===== src/rtl/core_trace_fifo.sv =====
// Trace observer for the 4-bit core: snapshots {regA,regB,regO} on every regO change
// into a first-word-fall-through FIFO drained over valid/ready, counting lost snapshots.
module core_trace_fifo #(
  parameter int unsigned DATA_W = 4,
  parameter int unsigned DEPTH  = 8,
  parameter int unsigned CNT_W  = 8
) (
  input  logic                    clk,
  input  logic                    reset,
  input  logic [DATA_W-1:0]       regA_i,
  input  logic [DATA_W-1:0]       regB_i,
  input  logic [DATA_W-1:0]       regO_i,
  input  logic                    capture_en,
  input  logic                    clear_ovf,
  output logic [3*DATA_W-1:0]     trace_data,
  output logic                    trace_valid,
  input  logic                    trace_ready,
  output logic [$clog2(DEPTH):0]  count,
  output logic                    overflow,
  output logic [CNT_W-1:0]        drop_cnt
);

  localparam int unsigned PTR_W   = $clog2(DEPTH);
  localparam int unsigned OCC_W   = PTR_W + 1;
  localparam int unsigned ENTRY_W = 3 * DATA_W;

  typedef enum logic [1:0] {
    IDLE  = 2'd0,
    PRIME = 2'd1,
    RUN   = 2'd2
  } state_t;

  state_t               state, state_next;
  logic [DATA_W-1:0]    prev_o;
  logic [PTR_W-1:0]     wr_ptr, rd_ptr;
  logic [ENTRY_W-1:0]   mem [DEPTH];

  logic                 event_c;
  logic                 pop_c;
  logic                 push_c;
  logic                 drop_c;
  logic                 full_c;
  logic [ENTRY_W-1:0]   snap_c;
  logic [OCC_W-1:0]     count_next;
  logic [ENTRY_W-1:0]   data_next;

  // Tracing FSM: PRIME emits one baseline snapshot, RUN emits on regO change.
  always_ff @(posedge clk) begin
    if (reset) state <= IDLE;
    else       state <= state_next;
  end

  always_comb begin
    state_next = state;
    event_c    = 1'b0;
    unique case (state)
      IDLE: begin
        if (capture_en) state_next = PRIME;
      end
      PRIME: begin
        if (capture_en) begin
          event_c    = 1'b1;
          state_next = RUN;
        end else begin
          state_next = IDLE;
        end
      end
      RUN: begin
        if (capture_en) event_c = (regO_i != prev_o);
        else            state_next = IDLE;
      end
      default: state_next = IDLE;
    endcase
  end

  assign snap_c = {regA_i, regB_i, regO_i};
  assign full_c = (count == OCC_W'(DEPTH));
  assign pop_c  = trace_valid && trace_ready;
  assign push_c = event_c && (!full_c || pop_c);
  assign drop_c = event_c && !push_c;

  // Occupancy and the registered head word seen by the consumer.
  always_comb begin
    count_next = count;
    if (push_c && !pop_c)      count_next = count + OCC_W'(1);
    else if (pop_c && !push_c) count_next = count - OCC_W'(1);

    data_next = trace_data;
    if (push_c && (count == '0 || (count == OCC_W'(1) && pop_c)))
      data_next = snap_c;
    else if (pop_c && count > OCC_W'(1))
      data_next = mem[rd_ptr + PTR_W'(1)];
  end

  always_ff @(posedge clk) begin
    if (reset) begin
      prev_o      <= '0;
      wr_ptr      <= '0;
      rd_ptr      <= '0;
      count       <= '0;
      trace_valid <= 1'b0;
      trace_data  <= '0;
    end else begin
      // A dropped snapshot still advances the change reference, so it is never retried.
      if (event_c) prev_o <= regO_i;
      if (push_c)  wr_ptr <= wr_ptr + PTR_W'(1);
      if (pop_c)   rd_ptr <= rd_ptr + PTR_W'(1);
      count       <= count_next;
      trace_valid <= (count_next != '0);
      trace_data  <= data_next;
    end
  end

  always_ff @(posedge clk) begin
    if (push_c) mem[wr_ptr] <= snap_c;
  end

  // Loss accounting: a same-cycle drop overrides clear_ovf.
  always_ff @(posedge clk) begin
    if (reset) begin
      overflow <= 1'b0;
      drop_cnt <= '0;
    end else if (drop_c) begin
      overflow <= 1'b1;
      if (clear_ovf)                      drop_cnt <= CNT_W'(1);
      else if (drop_cnt != {CNT_W{1'b1}}) drop_cnt <= drop_cnt + CNT_W'(1);
    end else if (clear_ovf) begin
      overflow <= 1'b0;
      drop_cnt <= '0;
    end
  end

endmodule

===== config.mk =====
export PLATFORM = ihp-sg13g2
export DESIGN_NAME = core_trace_fifo
export DESIGN_NICKNAME = d
export VERILOG_FILES = /design/src/rtl/core_trace_fifo.sv
export SDC_FILE = /design/constraint.sdc
export NUM_CORES = 1
export LEC_CHECK = 0
export BUFFER_PORTS_ARGS = -buffer_cell sg13g2_buf_4
export CORE_AREA = 18 18 167 170
export CTS_BUF_LIST = sg13g2_buf_8
export DETAILED_ROUTE_END_ITERATION = 6
export DIE_AREA = 0 0 185 188
export PLACE_DENSITY = 0.77
export RECOVER_POWER = 100
export SLEW_MARGIN = 15
export SYNTH_ARGS = -nofsm -noshare
export SYNTH_HDL_FRONTEND = slang
export SYNTH_SLANG_ARGS = --single-unit

===== constraint.sdc =====
create_clock -name clk -period 1.26 [get_ports clk]
set_input_delay 0.126 -clock clk [delete_from_list [all_inputs] [get_ports clk]]
set_output_delay 0.126 -clock clk [all_outputs]
set_load 0.1 [all_outputs]

Word-level counts from Yosys, hierarchy flattened
Memory sizes are Yosys's and may differ from the RTL's.
Cells that the tools add are included.

storage, ports and cells
  memory bits (writable) = 96
  bits in registers = 38
  logic and storage cells = 64
  input port bits = 17
  memories kept = 1

memories
  memory  words  width  read ports  clocked after Yosys merged registers in  wr ports  line  source
  mem     8      12     1           0                                        1         36    logic [ENTRY_W-1:0] mem [DEPTH];

cells by class
  reductions and logical operators = 21
  add/sub/neg operators = 5
  order comparisons = 1
  equal/unequal tests = 8
  muxes and demuxes = 19

operator list
  operator                                            count
  2-to-1 mux 8 bit                                    4
  2-to-1 mux 12 bit                                   2
  adder 8 x 1 -> 8 bit, second input constant         1
  logical AND 1 bit                                   8
  2-to-1 mux 4 bit                                    2
  != test 8 bit, second input constant                1
  adder 3 x 1 -> 3 bit, second input constant         2
  2-to-1 mux 1 bit                                    6
  2-to-1 mux 2 bit                                    3
  one-hot mux 2 bit (3 select lines)                  1
  nonzero test 2 bit                                  3
  adder 4 x 1 -> 4 bit, second input constant         1
  == test 4 x 1 -> 1 bit, second input constant       1
  == test 4 bit, second input constant                1
  > comparator 4 x 1 -> 1 bit, second input constant  1
  logical NOT 4 bit                                   1
  != test 2 bit, second input constant                2
  != test 4 bit                                       1
  AND reduction 2 bit                                 2
  nonzero test 4 bit                                  1
  subtractor 4 x 1 -> 4 bit, second input constant    1
  logical NOT 1 bit                                   3
  == test 2 x 1 -> 1 bit, second input constant       1
  == test 2 bit, second input constant                1
  3 further kinds                                     4

Logic depth before layout (Yosys ltp)
Gate-level depths: netlist of the first run.

  word-level depth = 9
  gate-level depth with buffers = 8

Worst setup path after synthesis of the first run
OpenSTA, ideal clock, no wires.

  path kind = flip-flop to flip-flop
  from = reg trace_valid
  to = mem mem[1][10] in the netlist's numbering
  buffers on the path = 3
  arrival = 1.632 ns
  setup time = 0.118 ns
  cell stages (with the launch flop) = 9
  data required time = 1.142 ns
  slack = -0.490 ns
  clock period less this slack = 1.750 ns
  cells stage by stage = dfrbpq_1 and2_2 buf_8 nor2_2 a221oi_1 buf_8 nand3_1 buf_8 mux2_1

between the ends
  word-level cells in the longest chain between the ends = 5

RTL lines
  what                                    line  source
  start, declared                         16    output logic trace_valid,
  start signal, assigned                  109   trace_valid <= (count_next != '0);
  logical AND 1 bit                       78    assign pop_c = trace_valid && trace_ready;
  logical OR 1 bit                        79    assign push_c = event_c && (!full_c || pop_c);
  logical AND 1 bit                       79
  2-to-1 mux 1 bit                        115   if (push_c) mem[wr_ptr] <= snap_c;
  2-to-1 mux 1 bit (not written as such)  115
  end, declared                           36

Every way passes these cells.

Worst setup path in the final report of the first run
  from = reg state[0]
  to = mem mem[7][3] in the netlist's numbering

between the ends
  word-level cells in the longest chain between the ends = 5
  elaborated cells between the ends (all ways) = 6

RTL lines
  what                                                            line  source
  start, declared                                                 33    state_t state, state_next;
  start signal, assigned                                          50    else state <= state_next;
  == test 2 bit / == test 2 x 1 -> 1 bit (equally long branches)  56    unique case (state)
  one-hot mux 1 bit (2 select lines) (*)                          56
  logical AND 1 bit (*)                                           79
  2-to-1 mux 1 bit (*)                                            115
  2-to-1 mux 1 bit (not written as such) (*)                      115

Mark *: on every way between the ends. The rest lies on a longest branch, timed or not.

==> summary.md, run 1 <==
| Metric | Value |
|---|---|
| Max-fanout violation count | 1 |
| Synth cell count leaders | dfrbpq_1, mux2_1, buf_1 |
| Post-Synthesis Cell Area | 0.0119 mm^2 |
| Area leader, netlist | dfrbpq_1 |
| Reg-to-reg startpoint | state[0] |
| DRC viols | 0 |
| Slew Limit Fails | 0 |
| Top_reg_cell synth | dfrbpq_1 |
| DR pass1 iterations | 4 |
| Initial antenna violation count | 0 |
| Final number of hold-violating endpoints | 0 |
| Clock-pin slew of the registers on the worst-case setup and hold paths | approximately 30 ps |
| Gate power share | 0.122 |
| Layout cell share with drive strength beyond 1 | 0.199 |
| R2R Setup Slk | -130 ps |
| Metal4 global-route usage | 0.000126 |
| Port Buffer Count | 42 |
| Fillers | a little under 900 |
| Clock power frac | 0.349 |
| Endpoint class of the critical path | flip-flop |
| Gpl congestion | 0.451 |
| FF+latch count, synth | 134 |
| Count leader, synth | dfrbpq_1 |
| Distinct cells, synth | 32 |
| Layout area overhead | 31.3% |
| Net Switching | between 2 and 2.5 mW |
| Grt total ovfl | 0 |
| Clock tree buffer depth | 3 |
| Startpoint types | flip-flop |
| Die W | ~190 um |
| Die height | approximately 190 um |
| Number of global-route vias before repair | 5,020 |
| Status | finished, violations left |
| Initial Util | 0.544 |
| Largest net degree at the start of global routing | 17 |
| Final setup fails | between 100 and 150 |
| Unrepaired setup endpoints after global routing | yes |
| Yosys top cell area share | 0.552 |
| Fraction of power spent switching nets | 0.192 |
| Leakage | 523 nW |
| Metal3 usage | 0.135 |
| Critical Setup Path Class | flip-flop to flip-flop |
| Via count | roughly 4.7k |
| Seq pwr share | 0.528 |
| Worst skew pair latency | approximately 300 ps |
| MaxCap Viol Count | 0 |
| Setup ws final | -131 ps |
| Crit share post-route | 1.10 |
| Crit path required time | 1440 ps |
| I/O pins | 43 |
| Seq/Total Area, Yosys | 0.552 |
| PwrDens | 787 mW/mm^2 |
| Fmax | 719 MHz |
| Cell Rows | 39 |
| Die Area | about 0.035 mm^2 |
| Max VDD drop | 5.34 mV |
| Reg2reg end | mem[7][3] |
| Worst Tran Pin Value | 228 ps |
| Sink Count | 134 |
| Worst clock skew | roughly 7.9 ps |
| Most used routing layer | Metal2 |
| Total power | 12.3 mW |
| Htree depth | 5 |
| Crit path launch | state[0] |
| CTS Buf Count | 49 |
| Final min period | 1390 ps |
| Post-DP HPWL | 15,600 um |
| Worst-path fanout max | 8 |
| Core ar. | 0.0219 mm^2 |
| N_diodes | 0 |
| Syn Area/Cell | 23.3 um^2 |
| Routed Wire Length | 22,400 um |
| Post-route ant nets | 0 |
| GR Util Metal2 | 0.226 |
| Clk root buf | buf_8 |
| Fin area | 0.0156 mm^2 |
| Final Net Count | about 810 |
| Area post-placement | 0.0138 mm^2 |
| Slew HR | 0.909 |
| Internal power | 9.91 mW |
| Arrival time worst endpoint | approximately 1600 ps |
| Wire per inst | 28.0 um |
| FF-to-FF path depth | 9 |
| Total Routing Usage GR | 0.0881 |
| Cell count after synthesis | approximately 510 |
| Critical Path Sink | mem[7][3] |
| First-pass GRT wire length | 35,000 um |
| CTS tree | built |
| Failing checks | fanout limit, setup timing |
| DR vias/cell | about 5.8 |
| Setup TNS | -8590 ps |
| Top cells by area, synth | dfrbpq_1, mux2_1, mux4_1, buf_1, nand4_1 |
| YS warnings | 1 |
| 1st-iter DRT viols | 255 |
| # Taps | 0 |
| Worst Hold Class | input port to flip-flop |
==> per-layer routing <==
metal   routed length (um)  up-vias
Metal1                   -     2415
Metal2               12300     2161
Metal3                9270       97
Metal4                 767        4
Metal5                  72        -
==> cell type report <==
class	count	area, um^2	area share
clock inverter	9	49.0	0.00314
clock buffer	49	1160	0.0740
sequential	134	6590	0.422
multi-input combinational	318	4780	0.306
timing repair buffer	149	2020	0.129
tie	134	973	0.0623
inverter	8	43.5	0.00279
==> sequential cells by signal, indices dropped and copies added, names as in the netlist <==
register / cells
trace_data: 12
mem: 96
wr_ptr: 3
overflow: 1
count: 4
prev_o: 4
trace_valid: 1
state: 2
drop_cnt: 8
rd_ptr: 3
==> kinds of logic (layout without fill, tap and decap cells) <==
| kind of cell | Yosys count | after routing | synth area share |
|---|---|---|---|
| compound gates | 47 | 47 | 0.0391 |
| xor+xnor | 12 | 12 | 0.0147 |
| buf+inv | 58 | 215 | 0.0476 |
| flops | 134 | 134 | 0.552 |
| mux | 141 | 141 | 0.256 |
| other cells | 1 | 134 | 0.000611 |
| simple gates | 118 | 118 | 0.0902 |
==> power by group through the flow <==
stage / combinational (mW) / clock [mW] / sequential (mW)
2_1_floorplan: 0.912 / 0 / 6.69
3_3_place_gp: 1.42 / 0 / 6.51
3_5_place_dp: 1.44 / 0 / 6.53
4_1_cts: 1.47 / 4.30 / 6.49
5_1_grt: 1.60 / 4.54 / 6.52
6_report: 1.50 / 4.29 / 6.49
==> what timing repair did <==
item                                    in CTS  in global routing
gates resized for setup                     25                 16
hold buffers                                 1                  5
pin swaps                                    0                  7
setup buffers                               11                 10
endpoints found under the hold margin        1                  5
cloned                                       0                  0
endpoints found under the setup margin     121                126
==> critical path: stages (launching register included) <==
cell      delay (ps)
dfrbpq_2         200
xor2_1           150
nand2_2           90
a221oi_1         140
buf_4            180
buf_1             80
nand3_1          100
buf_4            120
buf_16            80
mux2_1           140
==> layout by cell type (no fill, tap or decap) <==
| cell type | n |
|---|---|
| a22oi_1 | 1 |
| and2_2 | 1 |
| nand3_1 | 13 |
| mux4_1 | 24 |
| a21oi_1 | 14 |
| tiehi | 134 |
| dfrbpq_1 | 120 |
| a221oi_1 | 4 |
| buf_16 | 7 |
| a21o_1 | 2 |
| buf_4 | 54 |
| o21ai_1 | 22 |
| nand2_1 | 20 |
| inv_1 | 17 |
| nand4_1 | 21 |
| nand2b_1 | 15 |
| nor2b_1 | 3 |
| nand2_2 | 1 |
| dfrbpq_2 | 14 |
| nor4_2 | 1 |
| mux2_1 | 117 |
| xnor2_1 | 5 |
| dlygate4sd3_1 | 6 |
| buf_1 | 56 |
| buf_8 | 61 |
| a21oi_2 | 2 |
| and3_1 | 2 |
| xor2_1 | 7 |
| or4_1 | 1 |
| nor2_2 | 1 |
| nor3_1 | 1 |
| buf_2 | 14 |
| or2_1 | 1 |
| or3_1 | 2 |
| a21o_2 | 2 |
| and2_1 | 9 |
| nor2_1 | 22 |
| nor3_2 | 1 |
| and4_1 | 3 |
==> worst min path at each step <==
stage                from         to  slack (ps)  cells after the start
5_1_grt         regA_i[1]  mem[5][9]           1                      2
3_3_place_gp     state[0]   state[0]         270                      1
3_5_place_dp     state[1]   state[0]         290                      1
2_1_floorplan  capture_en   state[1]         220                      2
6_report        regA_i[1]  mem[5][9]          30                      2
4_1_cts         regB_i[2]  mem[4][6]           2                      2
==> stage by stage <==
| step | worst slack, ps | hold WS [ps] | cells | util |
|---|---|---|---|---|
| 4_1_cts | -73.1 | 1.59 | 789 | 0.701 |
| 3_5_place_dp | -94.9 | 293 | 719 | 0.630 |
| 6_report | -131 | 29.0 | 801 | 0.714 |
| 2_1_floorplan | -283 | 220 | 644 | - |
| 5_1_grt | -200 | 1.15 | 801 | 0.714 |
| 3_3_place_gp | -104 | 268 | 719 | 0.630 |
Note: power is estimated with default switching activity, not from simulation.
==> run 2, diff against run 1 <==
CTS_CLUSTER_DIAMETER = 120   (was not set)
HOLD_SLACK_MARGIN = 0.03   (was not set)
==> summary.md, run 2 (synthesized netlist as in run 1, its figures left out) <==
| Metric | Value |
|---|---|
| Status | finished, violations left |
| Failing checks | fanout limit, setup timing |
| 1st-iter DRT viols | around 260 |
| Slew Limit Fails | 0 |
| Top Layer Used | Metal5 |
| Setup ws final | -134 ps |
| WL Metal2 | 12,600 um |
| Core ar. | 0.0219 mm^2 |
| Slew HR | 0.909 |
| DR pass1 iterations | 4 |
| Routed Wire Length | ~23,000 um |
| Sink Count | roughly 130 |
| Internal power | 9.92 mW |
| Cell Rows | 39 |
| Clock-pin slew of the registers on the worst-case setup and hold paths | 30 ps |
| Largest net degree at the start of global routing | 17 |
| Total Routing Usage GR | 0.0883 |
| # Taps | 0 |
| DR WL Metal3 | just over 9000 um |
| Htree depth | 5 |
| Post-route ant nets | 0 |
| Crit path required time | about 1400 ps |
| Number of global-route vias before repair | ~5.1k |
| Final Net Count | roughly 810 |
| PwrDens | 785 mW/mm^2 |
| Largest registers | mem (96), trace_data (12), drop_cnt (8) |
| Die Area | 0.0348 mm^2 |
| Max VDD drop | 5.35 mV |
| Final number of hold-violating endpoints | 0 |
| Die height | about 190 um |
| Seq pwr share | 0.528 |
| Largest reg by FF count | mem |
| Largest stage delay on the critical path | 200 ps |
| Most common cell after layout, fill and taps aside | tiehi |
| Gate power share | 0.123 |
| Placed Cells | 719 |
| Initial antenna violation count | 0 |
| Fmax | 717 MHz |
| Worst Tran Pin Value | 228 ps |
| Worst Hold Class | input port to flip-flop |
| Net Switching | 2.37 mW |
| Max reg flops | 96 |
| Crit-path cells | xor2_1, nand2_2, a221oi_1, buf_4, buf_1, nand3_1, buf_4, buf_16, mux2_1 |
| Non-Filler Instances | 804 |
| Die W | 185 um |
| CTS tree | built |
| Clock power frac | 0.349 |
| Unrepaired setup endpoints after global routing | yes |
| DR WL Metal4 | 484 um |
| Most frequent cells in the layout | tiehi, dfrbpq_1, mux2_1 |
| Endpoint class of the critical path | flip-flop |
| Leakage | 521 nW |
| Post-DP HPWL | 15,600 um |
| Worst path most repeated cell | buf_4 |
| Final min period | 1390 ps |
| Port Buffer Count | 42 |
| DRC viols | 0 |
| Worst hold slack | 66.4 ps |
| Startpoint types | flip-flop |
| Arrival time worst endpoint | 1570 ps |
| Max-fanout violation count | 1 |
| Wire per inst | 28.0 um |
| DR vias/cell | 5.83 |
| Clock tree buffer depth | 3 |
| Clk root buf | buf_8 |
| Initial Util | 0.544 |
| Gpl congestion | 0.451 |
| Worst-path fanout max | 8 |
| MaxCap Viol Count | 0 |
| Crit share post-route | 1.11 |
| CTS Buf Count | 49 |
| Layout area overhead | 31.8% |
| Area post-placement | about 0.014 mm^2 |
| Fraction of power spent switching nets | 0.193 |
| Fin area | about 0.016 mm^2 |
| Final setup fails | 117 |
| Critical Setup Path Class | flip-flop to flip-flop |
| Slowest CP cell | dfrbpq_2 |
| N_diodes | 0 |
| Via count | ~4.7k |
| I/O pins | 43 |
| Worst skew pair latency | 300 ps |
| Layout cell share with drive strength beyond 1 | 0.198 |
| First-pass GRT wire length | 35,100 um |
| Worst clock skew | 8.06 ps |
| Grt total ovfl | 0 |
-- run 2: cell count changes in the layout (fill, tap and decap cells not counted), sizes merged --
cell and delta:
dlygate4sd3 +3
-- run 2: per-layer routing --
| metal | vias to the layer above | global-route usage |
|---|---|---|
| Metal5 | - | 0 |
| Metal3 | 85 | 0.135 |
| Metal1 | 2419 | - |
| Metal2 | 2179 | 0.226 |
| Metal4 | 4 | 0.000126 |
-- run 2: final cells by class --
cell class | instances | area [um^2]
multi-input cells | 318 | 4780
repair buffers | 152 | 2060
inverters | 8 | 43.5
tie cells | 134 | 973
flip-flops and latches | 134 | 6590
clock inverters | 9 | 49.0
fillers | 872 | 6210
clock buffers | 49 | 1160
-- run 2: path summary, 6_finish.rpt --
kind / startpoint / to / slack, ps / depth (start not counted)
setup / recovery: state[0] / mem[7][3] / -130 / 9
hold / removal: clear_ovf / drop_cnt[0] / 70 / 3
setup reg to reg: state[0] / mem[7][3] / -130 / 9
hold reg to reg: mem[7][8] / mem[7][8] / 320 / 1
-- run 2: timing repair --
item	CTS	global route
gates resized for setup	25	16
setup endpoints to repair	121	126
endpoints found under the hold margin	11	0
setup buffers	11	10
hold buffers	9	0
gates cloned	0	0
pin swaps	0	7
-- run 2: worst max-delay path, delay by kind of cell (launching register included) --
kind	cells	cell delay, ps
and+or+nand+nor	2	190
DFF	1	200
buffers and inverters	4	470
muxes	1	140
AOI/OAI and AO/OA	1	140
xor gates and xnor gates	1	150
-- run 2: power groups by stage --
| stage | Combinational (mW) | Clock [mW] | Sequential, mW |
|---|---|---|---|
| floorplan | 0.912 | 0 | 6.69 |
| global placement | 1.42 | 0 | 6.51 |
| detailed placement | 1.44 | 0 | 6.53 |
| CTS | 1.48 | 4.30 | 6.49 |
| global route | 1.61 | 4.54 | 6.52 |
| finish | 1.51 | 4.29 | 6.49 |
-- run 2: metrics by stage --
stage	power [mW]	util	worst slack (ps)	TNS (ps)
global route	12.7	0.716	-200	-16180
detailed placement	7.97	0.630	-94.9	-4960
CTS	12.3	0.707	-73.1	-2040
floorplan	7.60	-	-283	-22650
global placement	7.93	0.630	-104	-5430
finish	12.3	0.716	-134	-8800
==> run 3, diff against run 2 <==
ABC_AREA = 1   (was not set)
CORE_AREA = 18 18 163 166   (was 18 18 167 170)
DIE_AREA = 0 0 181 184   (was 0 0 185 188)
==> summary.md, run 3 <==
| Metric | Value |
|---|---|
| Die W | 181 um |
| Largest stage delay on the critical path | 190 ps |
| Most used routing layer | Metal2 |
| Critical Setup Path Class | flip-flop to flip-flop |
| Via count | 6,488 |
| Total Routing Usage GR | 0.103 |
| Post-Synthesis Cell Area | ~0.011 mm^2 |
| Gpl congestion | about 0.49 |
| Die height | 184 um |
| Yosys top cell area share | 0.580 |
| DR pass1 iterations | 5 |
| CTS Buf Count | 49 |
| # Taps | 0 |
| Max reg flops | 96 |
| Area leader, netlist | dfrbpq_1 |
| Post-route ant nets | 0 |
| Top cells by area, synth | dfrbpq_1, o21ai_1, nand2_1, a22oi_1, a21oi_1 |
| Most common cell after layout, fill and taps aside | tiehi |
| 1st-iter DRT viols | 570 |
| Setup TNS | -27,070 ps |
| Multi-input logic area | approximately 0.0042 mm^2 |
| Sink Count | 134 |
| Synth cell count leaders | dfrbpq_1, nand2_1, o21ai_1 |
| Crit path buffers/inverters | 4 |
| I/O pins | 43 |
| Unrepaired setup endpoints after global routing | yes |
| CTS tree | built |
| Worst clock skew | 15.6 ps |
| Setup ws final | -337 ps |
| Die Area | 0.0333 mm^2 |
| Metal4 global-route usage | 0.00492 |
| Metal3 usage | 0.137 |
| Failing checks | fanout limit, setup timing |
| WHS Endpoint | state[0] |
| Final setup fails | 124 |
| HP Start | capture_en |
| Slew HR | 0.820 |
| R2R Setup Slk | -340 ps |
| Crit path required time | 1420 ps |
| DR vias/cell | 6.24 |
| DRC viols | 0 |
| Final core utilization | 0.783 |
| Layout area overhead | 43.6% |
| Slew Limit Fails | 0 |
| Grt total ovfl | 0 |
| Clock tree buffer depth | 3 |
| FF-to-FF path depth | 11 |
| Status | finished, violations left |
| MaxCap Viol Count | 0 |
| Largest reg by FF count | mem |
| Cell count after synthesis | a little under 700 |
| Initial antenna violation count | 0 |
| Endpoint class of the critical path | flip-flop |
| Worst Tran Pin Value | approximately 450 ps |
| Startpoint types | flip-flop |
| Clock-pin slew of the registers on the worst-case setup and hold paths | 30 ps |
| Register Area | 0.00659 mm^2 |
| WHS Path Cells | 4 |
| Final min period | 1600 ps |
| Worst path most repeated cell | nand3_1 |
| Fmax | between 600 and 700 MHz |
| Crit-path cells | xor2_1, nor2_2, nand3_1, nand3_1, buf_2, nor2_2, buf_8, nand3_1, buf_8, buf_16, o21ai_1 |
| Worst-path fanout max | 5 |
| N_diodes | 0 |
| Final Net Count | ~1.1k |
| Number of global-route vias before repair | between 5k and 6k |
| Count leader, synth | dfrbpq_1 |
| Leakage | around 430 nW |
| DR WL Metal4 | 3470 um |
| Final number of hold-violating endpoints | 0 |
| Clk root buf | buf_8 |
| Crit path launch | prev_o[3] |
| Worst skew pair latency | 310 ps |
| PwrDens | just under 800 mW/mm^2 |
| Max-fanout violation count | 1 |
| DR WL Metal3 | 10,600 um |
| Reg2reg end | mem[6][1] |
| Fillers | 752 |
| Cell Rows | 38 |
| Routed Wire Length | 29,400 um |
| Port Buffer Count | 42 |
| Worst Hold Class | input port to flip-flop |
| Htree depth | 5 |
| Most frequent cells in the layout | tiehi, dfrbpq_1, o21ai_1 |
| Top_reg_cell synth | dfrbpq_1 |
| Reg-to-reg startpoint | prev_o[3] |
| Crit share post-route | 1.27 |
| Distinct cells, synth | 29 |
| YS warnings | 1 |
| Largest registers | mem (96), trace_data (12), drop_cnt (8) |
| Core ar. | 0.0208 mm^2 |
| Slowest CP cell | dfrbpq_1 |
| Syn Area/Cell | 16.7 um^2 |
| Worst path top cell family by delay | simple AND/OR/NAND/NOR gates |
| Largest net degree at the start of global routing | 17 |
| Arrival time worst endpoint | 1750 ps |
| Initial Util | 0.545 |
| First-pass GRT wire length | 39,500 um |
| Wire per inst | 28.3 um |
| Post-DP HPWL | 17,600 um |
| Seq/Total Area, Yosys | 0.580 |
| Layout cell share with drive strength beyond 1 | 0.222 |
| WP depth | 11 |
| GR Util Metal2 | 0.292 |
| WL Metal2 | 15,300 um |
| Max VDD drop | 12.1 mV |
| FF+latch count, synth | 134 |
## run 3: cell count changes in the layout (fill, tap and decap cells not counted), sizes merged, moves of 26 or more
cell	previous run	this run
buf	192	256
nor2	23	49
inv	17	49
a22oi	1	46
o21ai	22	121
nand2	21	135
mux2	117	0
## run 3: worst min-delay path, cell delays in order
cell    delay, ps
buf_4          60
inv_1          40
buf_1          60
nor4_1         40
## run 3: what timing repair did
item | in CTS | in global routing
pin swaps | 12 | 16
hold buffers | 1 | 1
endpoints found under the hold margin | 2 | 1
endpoints found under the setup margin | 111 | 127
resized for setup | 70 | 81
setup buffers | 27 | 19
## run 3: cell type report
type	instances	share of cell area
Clock inverter	7	0.00234
Timing Repair Buffer	209	0.184
Tie cell	134	0.0598
Multi-Input combinational cell	464	0.261
Inverter	42	0.0157
Sequential cell	134	0.405
Clock buffer	49	0.0711
## run 3: how the worst max path moves through the flow
stage	endpoint	slack (ps)
CTS	trace_data[5]	-110
finish	mem[6][1]	-340
global route	mem[6][0]	-410
floorplan	trace_data[1]	-170
detailed placement	trace_data[5]	-170
global placement	drop_cnt[6]	-80
## run 3: cell families (layout without fill, tap and decap cells)
family | count (synthesis) | after routing | share of synthesized area
buffers and inverters | 80 | 307 | 0.0600
xor gates and xnor gates | 4 | 4 | 0.00513
AOI/OAI and AO/OA | 207 | 207 | 0.174
DFF | 134 | 134 | 0.580
other | 1 | 134 | 0.000641
and+or+nand+nor | 253 | 253 | 0.180
## run 3: stage by stage
stage	instance area [um^2]	total power, mW	setup slack, ps	hold WS (ps)	std cells
after floorplan	12400	7.56	-171	222	812
after global placement	13600	8.03	-78.5	274	939
after detailed placement	13600	8.09	-170	278	939
after CTS	15700	12.4	-106	55.2	1023
after global routing	16300	13.0	-406	48.2	1039
final	16300	12.6	-337	64.4	1039
## run 3: report_power, final
group | internal, mW | switching (mW) | total [mW]
clock | 2.86 | 1.49 | 4.35
combinational | 0.593 | 1.21 | 1.80
sequential | 6.31 | 0.169 | 6.48
## run 3: metal layers
layer,share of wire,vias up
Metal2,0.52,3052
Metal3,0.36,425
Metal1,-,3006
Metal5,0.0017,-
Metal4,0.12,5
